### src/rtl/dmem_sp_bridge.sv
// Single-port SRAM responder for the core's dual-port data-memory interface.
// Arbitrates the two ports and splits 48-bit accesses into lo/hi 24-bit SRAM cycles.
module dmem_sp_bridge #(
  parameter int ADDR_W = 12,
  parameter bit RR_EN  = 1'b1
) (
  input  logic              iw_clk,
  input  logic              iw_rst,
  input  logic              iw_req0,
  input  logic              iw_we0,
  input  logic              iw_is48_0,
  input  logic [47:0]       iw_addr0,
  input  logic [47:0]       iw_wdata0,
  input  logic              iw_req1,
  input  logic              iw_we1,
  input  logic              iw_is48_1,
  input  logic [47:0]       iw_addr1,
  input  logic [47:0]       iw_wdata1,
  output logic              or_ack0,
  output logic [47:0]       or_rdata0,
  output logic              or_ack1,
  output logic [47:0]       or_rdata1,
  output logic              ow_busy,
  output logic              ow_sram_en,
  output logic              ow_sram_we,
  output logic [ADDR_W-1:0] ow_sram_addr,
  output logic [23:0]       ow_sram_wdata,
  input  logic [23:0]       iw_sram_rdata
);

  typedef enum logic [1:0] {IDLE, LO, HI, FIN} state_t;

  state_t              state, state_nxt;
  logic                cur_port, cur_we, cur_is48;
  logic [ADDR_W-1:0]   cur_addr;
  logic [47:0]         cur_wdata;
  logic [23:0]         lo_word;
  logic                last_grant;
  logic [1:0]          eligible;
  logic                grant_port;
  logic [47:0]         result;

  // Core addresses are wider than the SRAM; the upper bits are intentionally dropped.
  logic unused_addr_hi;
  assign unused_addr_hi = ^{iw_addr0[47:ADDR_W], iw_addr1[47:ADDR_W]};

  // A port is masked in its own ack cycle, so a held req is not served twice.
  assign eligible = {iw_req1 & ~or_ack1, iw_req0 & ~or_ack0};
  assign ow_busy  = (state != IDLE);
  assign result   = cur_is48 ? {iw_sram_rdata, lo_word} : {24'h0, iw_sram_rdata};

  always_comb begin
    // NOTE: defaults first so no path through the block leaves a variable unassigned (no latch).
    grant_port = 1'b0;
    if (eligible == 2'b10)      grant_port = 1'b1;
    else if (eligible == 2'b11) grant_port = RR_EN ? ~last_grant : 1'b0;
  end

  always_comb begin
    state_nxt = state;
    unique case (state)
      IDLE: if (|eligible) state_nxt = LO;
      LO:   state_nxt = cur_is48 ? HI : FIN;
      HI:   state_nxt = FIN;
      FIN:  state_nxt = IDLE;
    endcase
  end

  always_comb begin
    ow_sram_en    = 1'b0;
    ow_sram_we    = 1'b0;
    ow_sram_addr  = cur_addr;
    ow_sram_wdata = cur_wdata[23:0];
    unique case (state)
      LO: begin
        ow_sram_en = 1'b1;
        ow_sram_we = cur_we;
      end
      HI: begin
        ow_sram_en    = 1'b1;
        ow_sram_we    = cur_we;
        ow_sram_addr  = cur_addr + 1'b1;
        ow_sram_wdata = cur_wdata[47:24];
      end
      default: ;
    endcase
    // Reset aborts at once: the in-flight SRAM cycle must not land.
    if (iw_rst) begin
      ow_sram_en = 1'b0;
      ow_sram_we = 1'b0;
    end
  end

  // NOTE: non-blocking assignments for all state so every register samples pre-edge values.
  always_ff @(posedge iw_clk) begin
    if (iw_rst) begin
      state      <= IDLE;
      or_ack0    <= 1'b0;
      or_ack1    <= 1'b0;
      or_rdata0  <= '0;
      or_rdata1  <= '0;
      last_grant <= 1'b1;
      cur_port   <= 1'b0;
      cur_we     <= 1'b0;
      cur_is48   <= 1'b0;
      cur_addr   <= '0;
      cur_wdata  <= '0;
      lo_word    <= '0;
    end else begin
      state   <= state_nxt;
      or_ack0 <= 1'b0;
      or_ack1 <= 1'b0;
      unique case (state)
        IDLE: if (|eligible) begin
          cur_port   <= grant_port;
          last_grant <= grant_port;
          cur_we     <= grant_port ? iw_we1 : iw_we0;
          cur_is48   <= grant_port ? iw_is48_1 : iw_is48_0;
          cur_addr   <= grant_port ? iw_addr1[ADDR_W-1:0] : iw_addr0[ADDR_W-1:0];
          cur_wdata  <= grant_port ? iw_wdata1 : iw_wdata0;
        end
        LO: ;
        // Read data of the LO cycle arrives here.
        HI: if (!cur_we) lo_word <= iw_sram_rdata;
        FIN: begin
          if (cur_port) begin
            or_ack1 <= 1'b1;
            if (!cur_we) or_rdata1 <= result;
          end else begin
            or_ack0 <= 1'b1;
            if (!cur_we) or_rdata0 <= result;
          end
        end
      endcase
    end
  end

endmodule

### config.mk
export PLATFORM = asap7
export DESIGN_NAME = dmem_sp_bridge
export DESIGN_NICKNAME = d
export VERILOG_FILES = /design/src/rtl/dmem_sp_bridge.sv
export SDC_FILE = /design/constraint.sdc
export NUM_CORES = 1
export LEC_CHECK = 0
export ABC_AREA = 1
export BUFFER_PORTS_ARGS = -buffer_cell BUFx2_ASAP7_75t_R
export CAP_MARGIN = 15
export CELL_PAD_IN_SITES_DETAIL_PLACEMENT = 1
export CELL_PAD_IN_SITES_GLOBAL_PLACEMENT = 1
export CORE_MARGIN = 2.5
export CORE_UTILIZATION = 43
export CORNER = TC
export DETAILED_ROUTE_END_ITERATION = 8
export PLACE_DENSITY = 0.86
export SLEW_MARGIN = 20
export SYNTH_ARGS = -nofsm -noshare
export SYNTH_HDL_FRONTEND = slang
export SYNTH_SLANG_ARGS = --single-unit
### constraint.sdc
# times in ps, capacitances in fF
create_clock -name iw_clk -period 460 [get_ports iw_clk]
set_input_delay 69 -clock iw_clk [delete_from_list [all_inputs] [get_ports iw_clk]]
set_output_delay 69 -clock iw_clk [all_outputs]
set_load 1 [all_outputs]
======== After elaboration in Yosys (flattened, before gate mapping) ========
Cells that the tools add are included.
word-level totals
  register bits after elaboration ......... 188
  logic and storage cells ................. 54
cells by class
  add/sub/neg operators ................... 1
  eq/ne operators ......................... 6
  multiplexer cells ....................... 18
  bitwise operators ....................... 8
  reductions and logical operators ........ 9
operators by type and width
  operator               count
  $mux 48                2
  $mux 12                2
  $mux 24                1
  $add 12x1->12 const B  1
  $mux 1                 11
  $eq 2x2->1 const B     4
  $pmux 2 s4             1
  $not 1->1              6
  $reduce_and 3->1       2
  $reduce_or 2->1        3
  $reduce_and 2->1       2
  $and 1x1->1            2
  $eq 2x1->1 const B     1
  $logic_not 2->1        1
  $mux 2                 1
  $ne 2x2->1 const B     1
  $reduce_bool 2->1      1

======== Longest topological paths before layout ========
Gate-level depths: netlist of the first run.
  depth in word-level cells ............... 6
  depth in mapped cells ................... 8
  depth with buffers taken out ............ 7

======== Worst setup path before layout of the first run ========
No wires, ideal clock.
  path kind ............................... register to output
  start ................................... register state[0]
  end ..................................... output ow_sram_addr[8]
  arrival ................................. 217.4 ps
  required time ........................... 391.0 ps
  slack ................................... 173.6 ps
  cell stages (with the launch flop) ...... 9
  buffers on the path ..................... 1
  cell sequence ........................... DFFHQNx1 > BUFx6f > INVx2 > NOR2x2 > NAND3x2 > NOR2x2 > NAND2x1 > INVx1 > NOR2x1
between the ends
  cells in the longest elaborated chain, start to end .. 2
ends and longest elaborated chain
  item                    line  text
  start, declared         33    state_t state, state_nxt;
  start signal, assigned  110   state <= state_nxt;
  $eq 2x2->1              74    unique case (state)
  $mux 12                 74
  end, declared           26    output logic [ADDR_W-1:0] ow_sram_addr,
Every way passes these cells.

======== Worst setup path in the final report of the first run ========
Same ends and word-level chain as after synthesis.

==> impl_results.md, run 1 <==
- First DRT Iteration DRCs: 158
- GRT Total Usage: 0.0850
- Yosys warns: 1
- Worst r2r path cells: 7
- Pre-CTS WS: approximately 110 ps
- Antenna Nets Post-Route: 0
- Vias post-DR: 10500
- Fin. Hold Viols: 0
- Syn_area_per_cell: 0.127 um2
- Routability-driven placement congestion ratio: 0.554
- Layout Utilization: 0.532
- Die Y: 23.1 um
- Hold_sp: iw_wdata0[2]
- Post-synthesis register bit count: around 190
- CP arrival: roughly 360 ps
- Outcome: finished clean
- Reg clk slew, reported paths: ~20 ps
- Most frequent cells in the layout: BUFx2, AOI21x1, DFFHQNx1
- CTS H-tree lvls: 4
- WHS Endpoint: cur_wdata[2]$_SDFFE_PP0P_
- Peak Freq: 2.34 GHz
- DPL Wire Length: ~3.0 mm
- Worst clock skew: 5.93 ps
- GR Util M2: 0.156
- Share of cells above drive strength 1: 0.351
- M4 Usage GRT: 0.0732
- M2 WL: 1.30 mm
- # DRC: 0
- CP Class: flip-flop to primary output
- Worst Hold Class: primary input to flip-flop
- CP endpoint kind: primary output
- Final Max Tran Viols: 0
- TritonRoute pass-1 iters: 4
- DRT Wirelength: between 4 and 5 mm
- Commonest non-fill, non-tap cell in the layout: BUFx2
- Syn Inst Count: 1100
- Fin crit period: 428 ps
- Sum Neg Setup Slack: 0 ps
- IO Pins: 361
- Syn_nets: 1324
- Worst skew pair latency: 86 ps
- Max Buffers Root-to-Sink: 2
- M4 WL post-DR: approximately 650 um
- Fin Hold WS: 3.25 ps
- First-pass GRT wire length: 5.67 mm
- Worst Hold Path Cells: 3
- Crit path max fanout: 14
- Core Region: between 300 and 400 um2
- Reg-to-Reg Start: state[0]$_SDFFE_PP0P_
- Seq/Total Area, Yosys: 0.391
- Global route hottest layer: M2
- PortBufs: approximately 290
- Cell area after synthesis: 140 um2
- Max-cap violations: 0
- GRT overflow: 0
- CTS root buffer: BUFx4
- # fillers: around 2300
- Max-slew headroom: 0.421
- Worst-margin pin slew: 185 ps
- Peak VDD IR: 2.99 mV
- Flop-to-flop setup slack: 107 ps
- RR Endpoint: cur_wdata[32]$_SDFFE_PP0P_
- Leakage: 150 nW
- Final period utilization: 0.930
- Required time of the critical path: 391 ps
- Vias per inst: between 6 and 7
- CP startpoint kind: flip-flop
- Final WS setup: 32.3 ps
- Die width: 23.1 um
- PwrDens: a little under 8000 mW/mm2
- Synthesis-to-layout area growth: 21.6%
- Avg WL per Cell: 2.58 um
- Fin nets: 1629
- Num CTS Buffers: 17
- Antenna Cells: 0
- CTS sink count: ~190
- Initial Util: 0.438
- Largest net degree at the start of global routing: 95
- M3 wire length: 1.76 mm
- Netlist cell types: 27
- Die Footprint: 532 um2
- M3 usage: 0.151
- RSZ-0062 raised after global routing: false
- Vias in the first global route: 10000
- CTS tree: done
- Final Setup Violations: 0
- Row count: 66
==> sequential cells by signal, indices dropped and copies added (netlist names), 2 cells and up <==
name and count:
cur_addr 12, or_rdata0 48, lo_word 24, cur_wdata 48
state 2, or_rdata1 48
==> stage by stage <==
stage          area [um2]  power, mW  instances
6_report              171       1.35       1550
5_1_grt               171       1.39       1550
4_1_cts               166       1.34       1485
3_5_place_dp          159      0.926       1452
3_3_place_gp          159      0.921       1452
2_1_floorplan         140      0.855       1100
==> final cells by class <==
class / instances / area (um2) / area share
timing repair buffer: 373 / 28.3 / 0.166
tap: 132 / 3.85 / 0.0226
inverter: 163 / 7.25 / 0.0425
clock inverter: 12 / 2.03 / 0.0119
sequential: 188 / 54.9 / 0.322
clock buffer: 20 / 4.32 / 0.0253
multi-input combinational: 662 / 69.9 / 0.410
==> synth_stat cells <==
cell	n	area share
AND2x4	1	0.0010
AND2x2	3	0.0019
OAI21x1	80	0.067
OR3x1	3	0.0019
NOR3x1	2	0.0023
NAND3x2	1	0.0021
XNOR2x2	2	0.0023
AND3x1	5	0.0031
BUFx6f	6	0.0062
NOR2x2	3	0.0031
OA21x2	68	0.050
NAND2x2	3	0.0031
INVx2	2	0.00083
BUFx5	1	0.00083
BUFx3	20	0.012
AO21x1	110	0.069
INVx1	160	0.050
INVx3	1	0.00052
NOR2x1	57	0.036
BUFx4	1	0.00073
AOI21x1	249	0.21
NAND2x1	68	0.042
BUFx2	53	0.028
NAND3x1	1	0.0011
BUFx12f	6	0.011
DFFHQNx1	188	0.39
XOR2x2	6	0.0069
==> routing by layer <==
metal / vias up / part of all wire
M5: 0 / 0.075
M4: 182 / 0.16
M6: 0 / 0
M7: - / 0
M1: 4189 / -
M2: 5575 / 0.32
M3: 601 / 0.44
==> report_power, final <==
part           internal (mW)  total (mW)  switching (mW)
clock network          0.216       0.426           0.210
registers              0.552       0.589          0.0371
logic                  0.144       0.334           0.190
==> kinds of logic after synthesis <==
group,synth area share
simple gates,0.0976
flops,0.391
buf+inv,0.110
xor+xnor,0.00915
compound gates,0.392
==> repair_timing <==
item | CTS | global route
hold buffers | 1 | 65
endpoints found under the setup margin | 0 | 1
endpoints found under the hold margin | 1 | 42
setup buffers | 0 | 0
resized for setup | 0 | 1
==> critical path, stage by stage, from the launching register on <==
cell and delay, ps:
DFFHQNx2 95, INVx2 26, NOR2x2 23, NAND3x2 35, NOR2x2 25, NAND2x1 20
INVx1 13, NOR2x1 11, BUFx2 20
==> worst max path at each step <==
stage,slack (ps),start,endpoint,depth (start not counted)
6_report,32,state[0]$_SDFFE_PP0P_,ow_sram_addr[8],8
2_1_floorplan,174,state[0]$_SDFFE_PP0P_,ow_sram_addr[8],8
4_1_cts,11,state[0]$_SDFFE_PP0P_,ow_sram_addr[8],8
3_3_place_gp,108,state[0]$_SDFFE_PP0P_,or_rdata1[9]$_SDFFE_PP0P_,6
3_5_place_dp,106,state[0]$_SDFFE_PP0P_,cur_wdata[39]$_SDFFE_PP0P_,6
5_1_grt,9,state[0]$_SDFFE_PP0P_,ow_sram_addr[8],8
No activity file was read; power rests on OpenSTA's default activity.
==> run 2: changes to the inputs <==
ABC_AREA = not set   (was 1)
CORE_UTILIZATION = 42   (was 43)
PLACE_DENSITY = 0.85   (was 0.86)
==> run 2 against run 1 <==
Net effect: sequential power decreased by 2%; combinational power is 2% lower; die area down 1.7%; final area decreased by 5.9%; non-clock buffer count decreased by 68; via count decreased by 3.5%; critical path type unchanged; critical endpoint unchanged; largest cell class unchanged; highest routed layer unchanged.
==> impl_results.md, run 2 <==
- Sw frac: 0.299
- Final Setup Violations: 0
- CTS root buffer: BUFx4
- Syn_area_per_cell: 0.128 um2
- Vias post-DR: 10200
- Fin nets: 1506
- Share of cells above drive strength 1: 0.489
- DRT Wirelength: 3.94 mm
- Post-synth top cells: DFFHQNx1, AND2x2, AO21x1
- Antenna Cells: 0
- Largest net degree at the start of global routing: ~120
- Syn_nets: 1273
- Row count: between 60 and 70
- Layout Utilization: 0.513
- IO Pins: 361
- Required time of the critical path: 391 ps
- Worst skew pair latency: 88 ps
- Max-slew headroom: 0.345
- Syn Inst Count: approximately 1000
- Switching power: between 0.3 and 0.4 mW
- GRT Total Usage: 0.0877
- Worst Hold Class: primary input to flip-flop
- DPL Wire Length: 2.89 mm
- CTS tree: done
- Num CTS Buffers: 17
- Antenna Nets Post-Route: 0
- CTS sink count: 188
- Cell area after synthesis: 134 um2
- Avg WL per Cell: around 2.8 um
- PortBufs: 288
- Vias in the first global route: 9820
- Yosys warns: 1
- Internal power: 0.930 mW
- Worst-margin pin slew: 210 ps
- Commonest non-fill, non-tap cell in the layout: BUFx2
- Logic gate share of total power: 0.246
- First DRT Iteration DRCs: between 200 and 250
- Die width: 22.9 um
- Finished Cell Area: approximately 160 um2
- Leakage: 146 nW
- First-pass GRT wire length: 5.75 mm
- Routability-driven placement congestion ratio: 0.560
- Flop-to-flop setup slack: 80 ps
- CP startpoint kind: flip-flop
- CP arrival: 366 ps
- Sum Neg Setup Slack: 0 ps
- RSZ-0062 raised after global routing: false
- Largest area contributor in the netlist: DFFHQNx1
- Final period utilization: 0.945
- PwrDens: a little over 8000 mW/mm2
- GRT overflow: 0
- Ys async rst share: 0
- Prevailing post-synth register cell: DFFHQNx1
- Reg clk slew, reported paths: 23 ps
- Seq/Total Area, Yosys: 0.409
- Max-cap violations: 0
- Synthesis-to-layout area growth: 19.7%
- CTS H-tree lvls: 4
- Number of gates resized after cts: 0
- Max Buffers Root-to-Sink: 2
- Regs by FF count: cur_wdata x48, or_rdata0 x48, or_rdata1 x48
- CP Class: flip-flop to primary output
- Initial Util: 0.428
- Post-CTS setup buffers: 0
- Final Max Tran Viols: 0
- Peak Freq: between 2 and 2.5 GHz
- Seq pwr share: 0.437
- TritonRoute pass-1 iters: 4
- Post-synthesis register bit count: 188
- Die Y: around 23 um
- Vias per inst: 7.15
- Fin crit period: 435 ps
- CP endpoint kind: primary output
- Netlist cell types: 23
- Fin. Hold Viols: 0
- Most common cell in the synthesized netlist: DFFHQNx1
- # DRC: 0
- Crit path max fanout: 5
- Core Region: 313 um2
- Peak VDD IR: 4.01 mV
- Placed cell areas: 153 um2
- Most frequent cells in the layout: BUFx2, DFFHQNx1, AND2x2
- Post-synth top area share: 0.409
- CTS Hold Bufs: 0
- Design Power: 1.33 mW
- Outcome: finished clean
- Die Footprint: 523 um2
- Worst clock skew: 6.55 ps
- Clock share of power: 0.317
- Largest cells by area after synthesis: DFFHQNx1, OA211x2, AND2x2
-- run 2: changes by cell type after synthesis, moves of 32 or more --
cell      before  now
OA21x2        68    9
AOI211x1       0   48
NOR2x1        57    2
AND2x2         3  140
OA211x2        0  132
INVx1        160  128
OAI21x1       80    5
AOI21x1      249   26
-- run 2: critical path, stage by stage (launching register included) --
cell and delay (ps):
DFFHQNx1 72, OR4x1 44, OR5x1 67, OR3x1 41, XOR2x2 36, BUFx2 19
-- run 2: kinds of logic (layout without fill, tap and decap cells) --
kind of cell	count (synthesis)	in the layout	share of synthesized area
compound gates	354	354	0.299
simple gates	279	279	0.184
buf+inv	219	463	0.0974
flops	188	188	0.409
xor+xnor	9	9	0.0108
-- run 2: worst paths after layout --
kind | start | cells past startpoint | end
min | iw_sram_rdata[1] | 2 | lo_word[1]$_SDFFE_PP0P_
min reg2reg | cur_port$_SDFFE_PP0P_ | 1 | or_ack0$_SDFF_PP0_
max | cur_addr[4]$_SDFFE_PP0P_ | 5 | ow_sram_addr[8]
max reg2reg | state[1]$_SDFFE_PP0P_ | 6 | cur_wdata[3]$_SDFFE_PP0P_
-- run 2: cell type report --
| class | count | area, um2 |
|---|---|---|
| clock inverter | 11 | 2.57 |
| clock buffer | 19 | 4.24 |
| sequential | 188 | 54.8 |
| inverter | 128 | 5.64 |
| fill | 2177 | 152 |
| multi-input combinational | 642 | 66.1 |
| timing repair buffer | 305 | 23.2 |
| tap | 130 | 3.79 |
-- run 2: stage by stage --
| step | hold WS (ps) | cells | worst slack (ps) |
|---|---|---|---|
| finish | 15.3 | 1423 | 25.2 |
| global route | 9.35 | 1423 | 13.2 |
| CTS | 13.9 | 1422 | 8.69 |
| detailed placement | 67.1 | 1392 | 106 |
| global placement | 67.0 | 1392 | 110 |
| floorplan | 62.4 | 1049 | 150 |
-- run 2: power groups by stage --
stage / Combinational, mW / Clock (mW) / Sequential [mW]
3_5_place_dp: 0.326 / 0 / 0.598
5_1_grt: 0.344 / 0.438 / 0.582
3_3_place_gp: 0.323 / 0 / 0.598
4_1_cts: 0.327 / 0.424 / 0.581
6_report: 0.326 / 0.420 / 0.580
2_1_floorplan: 0.253 / 0 / 0.594
-- run 2: metal layers --
metal / track usage / wire [um] / share of wire / vias up
M6: 0 / 0 / 0 / 0
M5: 0.0674 / 471 / 0.12 / 0
M2: 0.164 / 1350 / 0.34 / 5431
M4: 0.0552 / 495 / 0.13 / 198
M3: 0.150 / 1620 / 0.41 / 561
M7: 0 / 0 / 0 / -
M1: - / - / - / 3991
